### src/rtl/pll_seq_pkg.sv
// Shared definitions for the PLL reset sequencer: state encoding, default timing
// constants and a small helper for sizing the shared cycle counter.
package pll_seq_pkg;

  // Encoding is visible on the state output, so values are pinned explicitly.
  typedef enum logic [2:0] {
    StRstPll   = 3'd0,
    StWaitLock = 3'd1,
    StStable   = 3'd2,
    StRun      = 3'd3,
    StFault    = 3'd4
  } pll_seq_state_e;

  // Defaults assume a 27 MHz crystal clock.
  localparam int unsigned DefRstCycles   = 27;     // 1 us PLL reset pulse
  localparam int unsigned DefLockTimeout = 27000;  // 1 ms per lock attempt
  localparam int unsigned DefLockStable  = 270;    // 10 us of steady lock
  localparam int unsigned DefMaxRetries  = 3;

  function automatic int unsigned max3(input int unsigned a, input int unsigned b,
                                       input int unsigned c);
    int unsigned m;
    m = a;
    if (b > m) m = b;
    if (c > m) m = c;
    return m;
  endfunction

endpackage

### src/rtl/sync_2ff.sv
// Two-flop synchronizer for a single asynchronous bit; both flops reset to 0.
module sync_2ff (
  input  logic clk,
  input  logic rst_n,
  input  logic d_i,
  output logic q_o
);

  logic meta_q;
  logic sync_q;

  // Capture the async input, then resolve metastability in the second stage.
  always_ff @(posedge clk or negedge rst_n) begin
    if (!rst_n) begin
      meta_q <= 1'b0;
      sync_q <= 1'b0;
    end else begin
      meta_q <= d_i;
      sync_q <= meta_q;
    end
  end

  assign q_o = sync_q;

endmodule

### src/rtl/pll_reset_sequencer.sv
// PLL reset sequencer: pulses PLL RESET, waits for lock, demands a stable lock
// window, then releases the PLL-domain reset. Retries a bounded number of times
// before parking in FAULT until restart or rst_n.
// Optional build macro PLL_SEQ_LOSS_CNT_EN adds a saturating count of lock losses
// seen while running (loss_cnt output).
module pll_reset_sequencer
  import pll_seq_pkg::*;
#(
  parameter int unsigned RST_CYCLES   = DefRstCycles,
  parameter int unsigned LOCK_TIMEOUT = DefLockTimeout,
  parameter int unsigned LOCK_STABLE  = DefLockStable,
  parameter int unsigned MAX_RETRIES  = DefMaxRetries
) (
  input  logic       clk,
  input  logic       rst_n,
  input  logic       pll_lock,
  input  logic       restart,
  output logic       pll_reset,
  output logic       sys_rst_n,
  output logic       ready,
  output logic       fault,
  output logic [2:0] state,
  output logic [3:0] retry_cnt
`ifdef PLL_SEQ_LOSS_CNT_EN
  ,
  output logic [7:0] loss_cnt
`endif
);

  // One counter serves every timed state; the extra bit keeps it from wrapping.
  localparam int unsigned CntMax = max3(RST_CYCLES, LOCK_TIMEOUT, LOCK_STABLE);
  localparam int unsigned CntW   = $clog2(CntMax) + 1;

  localparam logic [CntW-1:0] RstLast  = CntW'(RST_CYCLES - 1);
  localparam logic [CntW-1:0] ToLast   = CntW'(LOCK_TIMEOUT - 1);
  localparam logic [CntW-1:0] StbLast  = CntW'(LOCK_STABLE - 1);
  localparam logic [3:0]      MaxRetry = 4'(MAX_RETRIES);

  logic lock_s;

  sync_2ff u_lock_sync (
    .clk   (clk),
    .rst_n (rst_n),
    .d_i   (pll_lock),
    .q_o   (lock_s)
  );

  pll_seq_state_e state_q, state_d;
  logic [CntW-1:0] cnt_q, cnt_d;
  logic [3:0]      retry_q, retry_d;
  logic            pll_reset_q, pll_reset_d;
  logic            sys_rst_n_q, sys_rst_n_d;
  logic            ready_q, ready_d;
  logic            fault_q, fault_d;
  logic            fail;

  // Next-state, counter, retry bookkeeping and output decode from the next state,
  // so registered outputs change on the same edge as the state.
  always_comb begin
    state_d = state_q;
    cnt_d   = cnt_q;
    retry_d = retry_q;
    fail    = 1'b0;

    if (restart) begin
      // Also covers restart while already in RST_PLL: the pulse count starts over.
      state_d = StRstPll;
      cnt_d   = '0;
      retry_d = '0;
    end else begin
      unique case (state_q)
        StRstPll: begin
          if (cnt_q == RstLast) begin
            state_d = StWaitLock;
            cnt_d   = '0;
          end else begin
            cnt_d = cnt_q + 1'b1;
          end
        end
        StWaitLock: begin
          if (lock_s) begin
            state_d = StStable;
            cnt_d   = '0;
          end else if (cnt_q == ToLast) begin
            fail = 1'b1;
          end else begin
            cnt_d = cnt_q + 1'b1;
          end
        end
        StStable: begin
          if (!lock_s) begin
            fail = 1'b1;
          end else if (cnt_q == StbLast) begin
            state_d = StRun;
            cnt_d   = '0;
            retry_d = '0;
          end else begin
            cnt_d = cnt_q + 1'b1;
          end
        end
        StRun: begin
          // Loss of lock while running is not a failed attempt.
          if (!lock_s) begin
            state_d = StRstPll;
            cnt_d   = '0;
          end
        end
        StFault: begin
          state_d = StFault;
        end
        default: begin
          state_d = StRstPll;
          cnt_d   = '0;
        end
      endcase

      if (fail) begin
        retry_d = retry_q + 4'd1;
        cnt_d   = '0;
        state_d = (retry_d == MaxRetry) ? StFault : StRstPll;
      end
    end

    pll_reset_d = (state_d == StRstPll) || (state_d == StFault);
    sys_rst_n_d = (state_d == StRun);
    ready_d     = (state_d == StRun);
    fault_d     = (state_d == StFault);
  end

  // State, counter and registered outputs.
  always_ff @(posedge clk or negedge rst_n) begin
    if (!rst_n) begin
      state_q     <= StRstPll;
      cnt_q       <= '0;
      retry_q     <= '0;
      pll_reset_q <= 1'b1;
      sys_rst_n_q <= 1'b0;
      ready_q     <= 1'b0;
      fault_q     <= 1'b0;
    end else begin
      state_q     <= state_d;
      cnt_q       <= cnt_d;
      retry_q     <= retry_d;
      pll_reset_q <= pll_reset_d;
      sys_rst_n_q <= sys_rst_n_d;
      ready_q     <= ready_d;
      fault_q     <= fault_d;
    end
  end

  assign state     = state_q;
  assign retry_cnt = retry_q;
  assign pll_reset = pll_reset_q;
  assign sys_rst_n = sys_rst_n_q;
  assign ready     = ready_q;
  assign fault     = fault_q;

`ifdef PLL_SEQ_LOSS_CNT_EN
  logic       lock_lost;
  logic [7:0] loss_q;

  assign lock_lost = (state_q == StRun) && !lock_s && !restart;

  // Saturating count of RUN-to-RST_PLL lock losses.
  always_ff @(posedge clk or negedge rst_n) begin
    if (!rst_n) begin
      loss_q <= 8'd0;
    end else if (restart) begin
      loss_q <= 8'd0;
    end else if (lock_lost && (loss_q != 8'hFF)) begin
      loss_q <= loss_q + 8'd1;
    end
  end

  assign loss_cnt = loss_q;
`else
  // Loss counter not built.
`endif

endmodule
### config.mk
export PLATFORM = asap7
export DESIGN_NAME = pll_reset_sequencer
export DESIGN_NICKNAME = d
export VERILOG_FILES = /design/src/rtl/pll_seq_pkg.sv /design/src/rtl/sync_2ff.sv /design/src/rtl/pll_reset_sequencer.sv
export SDC_FILE = /design/constraint.sdc
export NUM_CORES = 1
export LEC_CHECK = 0
export ABC_AREA = 0
export BUFFER_PORTS_ARGS = -buffer_cell BUFx2_ASAP7_75t_R
export CAP_MARGIN = 20
export CELL_PAD_IN_SITES_DETAIL_PLACEMENT = 0
export CELL_PAD_IN_SITES_GLOBAL_PLACEMENT = 1
export CORE_MARGIN = 3
export CORE_UTILIZATION = 52
export CORNER = BC
export CTS_CLUSTER_SIZE = 28
export DETAILED_ROUTE_END_ITERATION = 16
export PLACE_DENSITY_LB_ADDON = 0.1
export SLEW_MARGIN = 20
export SYNTH_ARGS = -nofsm -noshare
export SYNTH_HDL_FRONTEND = slang
export SYNTH_SLANG_ARGS = --single-unit
export TNS_END_PERCENT = 5
### constraint.sdc
# times in ps, capacitances in fF
create_clock -name clk -period 460 [get_ports clk]
set_input_delay 69 -clock clk [delete_from_list [all_inputs] [get_ports clk]]
set_output_delay 69 -clock clk [all_outputs]
set_load 0.5 [all_outputs]
==> results of run 1 <==
registers in the layout, indices dropped and copies added (netlist names):
signal	cells
u_lock_sync.q_o	1
u_lock_sync.meta_q	1
state	2
fault	1
cnt_q	16
ready	1
retry_cnt	4
pll_reset	1
routing by layer:
metal	global-route usage, %	up-vias	part of all wire [%]
M7	0	-	0
M6	0	0	0
M5	0.7400	0	1.7
M4	0.8008	8	7.3
M3	7.148	88	52
M2	7.759	940	39
M1	-	633	-
cells in the mapped netlist (all sizes together):
library cell,count
AND2,5
AND3,12
AND4,6
AND5,5
AO21,8
AOI21,5
AOI211,1
BUF,8
DFFASRHQN,27
INV,20
NAND2,10
NAND3,1
NOR2,6
NOR3,1
OA21,3
OA211,5
OA31,1
OAI21,6
OR2,5
OR3,12
OR4,11
OR5,3
TIEHI,1
XOR2,4
through the flow:
stage | util [%] | worst slack (ps)
after floorplan | - | 215.1
after global placement | 63.73 | 180.5
after detailed placement | 63.73 | 175.7
after CTS | 64.44 | 169.7
after global routing | 64.44 | 161.6
final | 64.44 | 167.2
cell type report:
type                       instances  share of cell area, %
multi-input combinational        110                  43.72
sequential                        27                  38.51
tap                               46                  5.047
tie                               27                  4.443
timing repair buffer              14                  3.840
inverter                          20                  3.346
clock buffer                       4                  1.097
cell families (layout without fill, tap and decap cells):
family | count (synthesis) | count (layout) | synth area share, %
XOR/XNOR | 4 | 4 | 2.740
AO/OA/AOI/OAI | 29 | 29 | 13.95
buffers and inverters | 28 | 38 | 6.476
AND/OR/NAND/NOR | 77 | 77 | 32.94
other | 1 | 27 | 0.1868
flip-flops | 27 | 27 | 43.71
power by group through the flow:
stage,sequential [W],clock (W),combinational [W]
3_5_place_dp,0.0000555,0,0.0000100
2_1_floorplan,0.0000553,0,0.00000756
4_1_cts,0.0000538,0.0000384,0.0000100
3_3_place_gp,0.0000555,0,0.00000980
5_1_grt,0.0000540,0.0000412,0.0000108
6_report,0.0000539,0.0000377,0.0000101
how the worst max path moves through the flow:
stage	startpoint	endpoint	slack [ps]	cells after the start
final	fault	cnt_q[6]	167	6
after global routing	fault	cnt_q[6]	162	6
after CTS	fault	cnt_q[6]	170	6
after detailed placement	fault	cnt_q[6]	176	6
after global placement	fault	cnt_q[6]	180	6
after floorplan	cnt_q[0]	cnt_q[13]	215	6
==> flow_metrics.py, run 1 <==
metrics = {
    "worst_setup_path": {
        "worst-path-buf-inv": 1,
        "endpoint_kind": "register",
        "crit_path_cell_trace": "INVx2 -> OR4x1 -> AOI211x1 -> OR4x1 -> XOR2x2 -> AND2x2",
        "rrSetupSlack_ps": 167,
        "critPathKind": "register to register",
        "slowest_delay_ps": 74,
        "cpLargestDelayFamily": "simple AND/OR/NAND/NOR gates",
        "crit_path_start_kind": "register",
        "crit_slowest_cell": "AOI211x1",
        "cp_max_fo": 18,
        "rr_worst_depth": 6,
        "crit_arrival_ps": 318,
        "r2r-end": "cnt_q[6]",
        "r2r-start": "fault",
        "cp_common_cell": "OR4x1",
        "cp.required_ps": 485,
    },
    "drt": {
        "m4WireLength_um": 34,
        "drc_errors": 0,
        "drt_iter0_markers": 54,
        "drtAntennaViolNets": 0,
        "dr.pass1.iters": 4,
        "wl_um": 464,
        "via_count": 1669,
        "viasPerCell": 6.730,
        "wl_m2_um": 181,
        "wire_per_inst_um": 1.871,
        "routed-wl-m3_um": 239,
    },
    "logic_synthesis": {
        "syn_area_sq_um": 23.42,
        "netlist.area_leader.share_pct": 43.71,
        "yosys_warnings": 1,
        "synth_cells": 166,
        "synth.area.top_cells": "DFFASRHQNx1 44%, OR4x1 4.4%, AND3x1 4.1%",
        "ys_seq_area_share_pct": 43.71,
        "yosysTopAreaCell": "DFFASRHQNx1",
        "ys_ff_latch": 27,
        "synth.distinct_cells": 34,
        "syn_area_per_cell_sq_um": 0.1411,
    },
    "timing": {
        "clock_skew_ps": 3.207,
        "worst_hold_slack_ps": 27.09,
        "slew_viol_final": 0,
        "tightest_slew_ps": 158.5,
        "setup_viol": 0,
        "grt_setup_unrepaired": "false",
        "hold_viol": 0,
        "slew_headroom_pct": 50.48,
        "fin_crit_sh_pct": 63.64,
        "max_freq_mhz": 3416,
        "min_period_ps": 292.8,
        "fin_tns_setup_ps": 0,
    },
    "global_route": {
        "grt_pass1_wl_um": 750,
        "overflow": 0,
        "grt_max_degree": 28,
        "grt_pass1_vias": 1571,
        "grt.total_usage_pct": 3.424,
    },
    "cells_and_area": {
        "n_fill_cell": 236,
        "final_cell_area_sq_um": 26.58,
        "drive_above_1_share_pct": 24.26,
        "regArea_sq_um": 10.24,
        "area_growth_pct": 13.51,
        "layout_common_cells": "27 x DFFASRHQNx1, 27 x TIEHIx1, 19 x INVx1",
        "stdcell_count": 248,
        "nets": 207,
        "multi_input_area_sq_um": 11.62,
        "diodes": 0,
    },
    "hold_path": {
        "hold_end": "u_lock_sync.meta_q",
        "hold_class": "primary input to register",
        "hold_depth": 1,
        "min-delay-start": "pll_lock",
    },
    "power_and_ir_drop": {
        "leakage_nw": 12.59,
        "swShare_pct": 34.26,
        "seq_power_share_pct": 53.0,
        "pwr-share-clk_pct": 37.1,
        "p_total_w": 0.0001017,
        "peakVddDrop_mv": 1.496,
        "power.share.combinational_pct": 10.0,
        "power_density_nw_per_um2": 3825,
        "p_switching_w": 0.00003483,
        "p_int_w": 0.00006682,
    },
    "clock_network": {
        "cts.sinks": 27,
        "cts_hold_buf": 0,
        "cts_buffer_depth": 2,
        "root_buffer": "BUFx2",
        "cts_tree": "built",
        "path_clk_slew_ps": 32,
        "cts_setup_buffers": 0,
        "post_cts_resized": 0,
        "clk_latency_ps": 38,
        "htreeDepth": 1,
        "cts_buffers": 3,
    },
    "die": {
        "initial_core_util_pct": 56.77,
        "io_pins": 15,
        "dieArea_sq_um": 161.5,
        "core_area_sq_um": 41.25,
        "row_count": 23,
        "die_w_um": 12.71,
        "die_y_um": 12.71,
    },
    "placement": {
        "dp.cells": 244,
        "portBuffers": 14,
        "dp_hpwl_um": 358.6,
        "dpl_cell_area_sq_um": 26.29,
        "place_congestion": 0.5336,
    },
    "outcome": {
        "status": "finished clean",
    },
    "flow_run": {
        "drv_cap": 0,
    },
}
Power figures use the tool's default switching activity.
==> inputs of run 2 (changes only) <==
--- a/config.mk
+++ b/config.mk
@@ -11,7 +11,7 @@
 export CELL_PAD_IN_SITES_DETAIL_PLACEMENT = 0
 export CELL_PAD_IN_SITES_GLOBAL_PLACEMENT = 1
 export CORE_MARGIN = 3
-export CORE_UTILIZATION = 52
+export CORE_UTILIZATION = 48
 export CORNER = BC
 export CTS_CLUSTER_SIZE = 28
 export DETAILED_ROUTE_END_ITERATION = 16
==> constraint.sdc (replaced) <==
# times in ps, capacitances in fF
create_clock -name clk -period 280 [get_ports clk]
set_input_delay 42 -clock clk [delete_from_list [all_inputs] [get_ports clk]]
set_output_delay 42 -clock clk [all_outputs]
set_load 0.5 [all_outputs]
==> flow_metrics.py, run 2 (synthesis results as in run 1) <==
metrics = {
    "worst_setup_path": {
        "cp_max_fo": 6,
        "r2r-end": "cnt_q[13]",
        "rr_worst_depth": 6,
        "rrSetupSlack_ps": 21,
        "crit_arrival_ps": 287,
        "critPathKind": "register to register",
        "cp.required_ps": 307,
        "endpoint_kind": "register",
        "crit_path_start_kind": "register",
        "r2r-start": "cnt_q[2]",
    },
    "timing": {
        "postLayoutSetupSlackWorst_ps": 20.54,
        "grt_setup_unrepaired": "false",
        "clock_skew_ps": 4.257,
        "fin_tns_setup_ps": 0,
        "setup_viol": 0,
        "hold_viol": 0,
        "slew_headroom_pct": 72.54,
        "fin_crit_sh_pct": 92.66,
        "worst_hold_slack_ps": 9.893,
        "slew_viol_final": 0,
        "min_period_ps": 259.5,
        "tightest_slew_ps": 87.88,
        "max_freq_mhz": 3854,
    },
    "global_route": {
        "overflow": 0,
        "grt_pass1_vias": 1558,
        "grt_pass1_wl_um": 718,
        "grt.total_usage_pct": 3.180,
        "grt_max_degree": 28,
    },
    "power_and_ir_drop": {
        "p_switching_w": 0.00006162,
        "power_density_nw_per_um2": 6247,
        "swShare_pct": 36.20,
        "power.share.combinational_pct": 10.5,
        "leakage_nw": 13.47,
        "peakVddDrop_mv": 1.904,
        "seq_power_share_pct": 51.6,
        "pwr-share-clk_pct": 37.9,
        "p_int_w": 0.0001086,
    },
    "cells_and_area": {
        "diodes": 0,
        "nets": 214,
        "layout_common_cells": "27 x DFFASRHQNx1, 27 x TIEHIx1, 19 x INVx1",
        "area_growth_pct": 16.38,
        "final_cell_area_sq_um": 27.25,
        "largest_reg_flops": 16,
        "stdcell_count": 257,
        "largest_register": "cnt_q",
        "drive_above_1_share_pct": 26.79,
    },
    "die": {
        "die_w_um": 12.98,
        "die_y_um": 12.98,
        "initial_core_util_pct": 52.28,
        "row_count": 24,
        "io_pins": 15,
        "dieArea_sq_um": 168.6,
        "core_area_sq_um": 44.79,
    },
    "drt": {
        "via_count": 1665,
        "viasPerCell": 6.479,
        "drtAntennaViolNets": 0,
        "wire_per_inst_um": 1.708,
        "drt_iter0_markers": 60,
        "drc_errors": 0,
        "dr.pass1.iters": 2,
        "wl_um": 439,
    },
    "placement": {
        "dp.cells": 252,
        "dpl_cell_area_sq_um": 26.87,
        "pre_cts_slack_ps": 28.08,
        "dp_hpwl_um": 348.4,
        "place_congestion": 0.5471,
        "portBuffers": 14,
    },
    "clock_network": {
        "root_buffer": "BUFx2",
        "clk_latency_ps": 40,
        "cts_tree": "built",
        "cts_buffer_depth": 2,
        "post_cts_resized": 0,
        "cts_setup_buffers": 0,
        "cts.sinks": 27,
        "htreeDepth": 1,
        "path_clk_slew_ps": 36,
        "cts_buffers": 3,
    },
    "flow_run": {
        "drv_cap": 0,
    },
    "hold_path": {
        "hold_class": "primary input to asynchronous set/reset pin",
    },
    "outcome": {
        "status": "finished clean",
    },
}
run 2: what timing repair did:
item,4_1_cts,5_1_grt
endpoints found under the setup margin,0,0
hold endpoints to repair,1,0
hold buffers,1,0
run 2: how the worst max path moves through the flow:
stage / start / to / depth (start not counted)
6_report: cnt_q[2] / cnt_q[13] / 6
5_1_grt: fault / cnt_q[8] / 7
4_1_cts: cnt_q[2] / cnt_q[13] / 6
3_5_place_dp: cnt_q[2] / cnt_q[13] / 6
3_3_place_gp: cnt_q[2] / cnt_q[13] / 6
2_1_floorplan: cnt_q[0] / cnt_q[13] / 6
run 2: worst max-delay path, cell delays in order (launching register included):
cell	delay (ps)
DFFASRHQNx1	60
OR4x2	43
OR4x1	37
OR3x2	32
OR4x1	33
XOR2x2	28
AND2x4	13
run 2: power groups by stage:
stage	combinational [W]	sequential [W]	clock, W
2_1_floorplan	0.0000124	0.0000909	0
3_3_place_gp	0.0000172	0.0000907	0
3_5_place_dp	0.0000173	0.0000907	0
4_1_cts	0.0000177	0.0000879	0.0000657
5_1_grt	0.0000190	0.0000881	0.0000695
6_report	0.0000178	0.0000879	0.0000645
run 2: routing by layer:
layer	up-vias	share of wire, %	track usage [%]	wire (um)
M4	10	6.8	0.7138	30
M5	0	2.5	0.9194	11
M2	934	42	7.269	183
M3	74	49	6.417	214
M6	0	0	0	0
M7	-	0	0	0
M1	647	-	-	-
run 2: cell type report:
type	instances	area, sq um
Clock buffer	3	0.2187
Clock inverter	1	0.08748
Fill cell	259	17.54
Inverter	20	0.8894
Multi-Input combinational cell	110	11.62
Sequential cell	27	10.24
Tap cell	48	1.400
Tie cell	27	1.181
Timing Repair Buffer	21	1.618
run 2: through the flow:
step / power, W / util, %
floorplan: 0.0001033 / -
global placement: 0.0001079 / 59.99
detailed placement: 0.0001080 / 59.99
CTS: 0.0001712 / 60.84
global route: 0.0001765 / 60.84
finish: 0.0001702 / 60.84
==> inputs of run 3 (changes only) <==
--- a/config.mk
+++ b/config.mk
@@ -15,7 +15,7 @@
 export CORNER = BC
 export CTS_CLUSTER_SIZE = 28
 export DETAILED_ROUTE_END_ITERATION = 16
-export PLACE_DENSITY_LB_ADDON = 0.1
+export PLACE_DENSITY = 0.84
 export SLEW_MARGIN = 20
 export SYNTH_ARGS = -nofsm -noshare
 export SYNTH_HDL_FRONTEND = slang
==> flow_metrics.py, run 3 (synthesis results as in run 1) <==
metrics = {
    "outcome": {
        "status": "finished clean",
    },
    "drt": {
        "via_count": 1629,
        "dr.pass1.iters": 3,
        "viasPerCell": 6.388,
        "wire_per_inst_um": 1.659,
        "drt_iter0_markers": 54,
        "drtAntennaViolNets": 0,
        "wl_um": 423,
        "drc_errors": 0,
    },
    "power_and_ir_drop": {
        "leakage_nw": 13.13,
        "power_density_nw_per_um2": 6173,
        "peakVddDrop_mv": 1.800,
    },
    "placement": {
        "dpl_cell_area_sq_um": 26.70,
        "place_congestion": 0.5378,
        "dp_hpwl_um": 329.4,
        "portBuffers": 14,
        "dp.cells": 250,
        "pre_cts_slack_ps": 25.23,
    },
    "worst_setup_path": {
        "critPathKind": "register to register",
        "crit_path_start_kind": "register",
        "cp_common_cell": "OR4x1",
        "worst-path-buf-inv": 0,
        "r2r-end": "cnt_q[13]",
        "crit_path_cell_trace": "OR4x2 -> OR4x1 -> OR3x2 -> OR4x1 -> XOR2x2 -> AND2x4",
        "endpoint_kind": "register",
        "crit_arrival_ps": 286,
        "r2r-start": "cnt_q[2]",
        "cpLargestDelayFamily": "simple AND/OR/NAND/NOR gates",
        "slowest_delay_ps": 60,
        "crit_slowest_cell": "DFFASRHQNx1",
        "rrSetupSlack_ps": 19,
        "cp.required_ps": 305,
        "rr_worst_depth": 6,
        "cp_max_fo": 6,
    },
    "hold_path": {
        "hold_class": "primary input to register",
        "hold_end": "u_lock_sync.meta_q",
        "hold_depth": 2,
        "min-delay-start": "pll_lock",
    },
    "die": {
        "die_w_um": 12.98,
        "die_y_um": 12.98,
        "io_pins": 15,
        "initial_core_util_pct": 52.28,
        "dieArea_sq_um": 168.6,
        "core_area_sq_um": 44.79,
        "row_count": 24,
    },
    "timing": {
        "max_freq_mhz": 3833,
        "min_period_ps": 260.9,
        "slew_viol_final": 0,
        "hold_viol": 0,
        "tightest_slew_ps": 100.7,
        "setup_viol": 0,
        "clock_skew_ps": 3.959,
        "postLayoutSetupSlackWorst_ps": 19.13,
        "slew_headroom_pct": 68.54,
        "grt_setup_unrepaired": "false",
        "fin_crit_sh_pct": 93.17,
        "fin_tns_setup_ps": 0,
    },
    "cells_and_area": {
        "stdcell_count": 255,
        "n_fill_cell": 264,
        "fin_util_pct": 60.42,
        "layout_common_cells": "27 x DFFASRHQNx1, 27 x TIEHIx1, 19 x INVx1, 19 x BUFx2, 11 x AND3x1",
        "multi_input_area_sq_um": 11.62,
        "drive_above_1_share_pct": 26.09,
        "nets": 212,
        "area_growth_pct": 15.57,
        "diodes": 0,
        "regArea_sq_um": 10.24,
        "final_cell_area_sq_um": 27.06,
        "largest_register": "cnt_q",
        "largest_reg_flops": 16,
    },
    "clock_network": {
        "htreeDepth": 1,
        "cts.sinks": 27,
        "post_cts_resized": 0,
        "cts_buffer_depth": 2,
        "cts_hold_buf": 1,
        "cts_buffers": 3,
        "root_buffer": "BUFx2",
        "path_clk_slew_ps": 33,
        "cts_setup_buffers": 0,
        "clk_latency_ps": 38,
        "cts_tree": "built",
    },
    "global_route": {
        "grt_pass1_wl_um": 710,
        "grt_max_degree": 28,
        "grt_pass1_vias": 1497,
        "overflow": 0,
        "grt.total_usage_pct": 3.164,
    },
    "flow_run": {
        "drv_cap": 0,
    },
}
-- run 3: cell count changes in the layout (fill, tap and decap cells not counted) --
| cell | before | now |
|---|---|---|
| BUFx2 | 18 | 19 |
| BUFx3 | 6 | 4 |
| INVx4 | 1 | 0 |
-- run 3: layout make-up --
type | count | area share [%]
Inverter | 20 | 3.287
Clock buffer | 4 | 1.078
Timing Repair Buffer | 19 | 5.334
Multi-Input combinational cell | 110 | 42.94
Tap cell | 48 | 5.172
Tie cell | 27 | 4.364
Sequential cell | 27 | 37.82
-- run 3: worst max-delay path by stage --
stage,slack [ps],start,cells after the start,to
floorplan,35,cnt_q[0],6,cnt_q[13]
CTS,20,cnt_q[2],6,cnt_q[13]
detailed placement,25,cnt_q[2],6,cnt_q[13]
finish,19,cnt_q[2],6,cnt_q[13]
global placement,26,cnt_q[2],6,cnt_q[13]
global route,13,cnt_q[2],6,cnt_q[13]
-- run 3: routing by layer --
| metal | vias to the layer above | routed length [um] | GRT usage [%] |
|---|---|---|---|
| M5 | 0 | 8 | 0.8468 |
| M7 | - | 0 | 0 |
| M2 | 921 | 184 | 7.715 |
| M3 | 58 | 203 | 6.020 |
| M4 | 7 | 27 | 0.7138 |
| M1 | 643 | - | - |
| M6 | 0 | 0 | 0 |
-- run 3: stage by stage --
| stage | total power (W) | hold WS, ps |
|---|---|---|
| 2_1_floorplan | 0.0001033 | 16.21 |
| 3_3_place_gp | 0.0001079 | 30.88 |
| 3_5_place_dp | 0.0001081 | 31.13 |
| 4_1_cts | 0.0001695 | 11.00 |
| 5_1_grt | 0.0001734 | 10.36 |
| 6_report | 0.0001670 | 12.06 |
-- run 3: where the power goes --
group	total (W)	internal [W]	switching [W]	leakage, nW
registers	0.0000879	0.0000860	0.00000193	2.78
logic	0.0000178	0.00000521	0.0000126	10.2
clock network	0.0000613	0.0000193	0.0000420	0.174
total	0.000167	0.000110	0.0000566	13.1
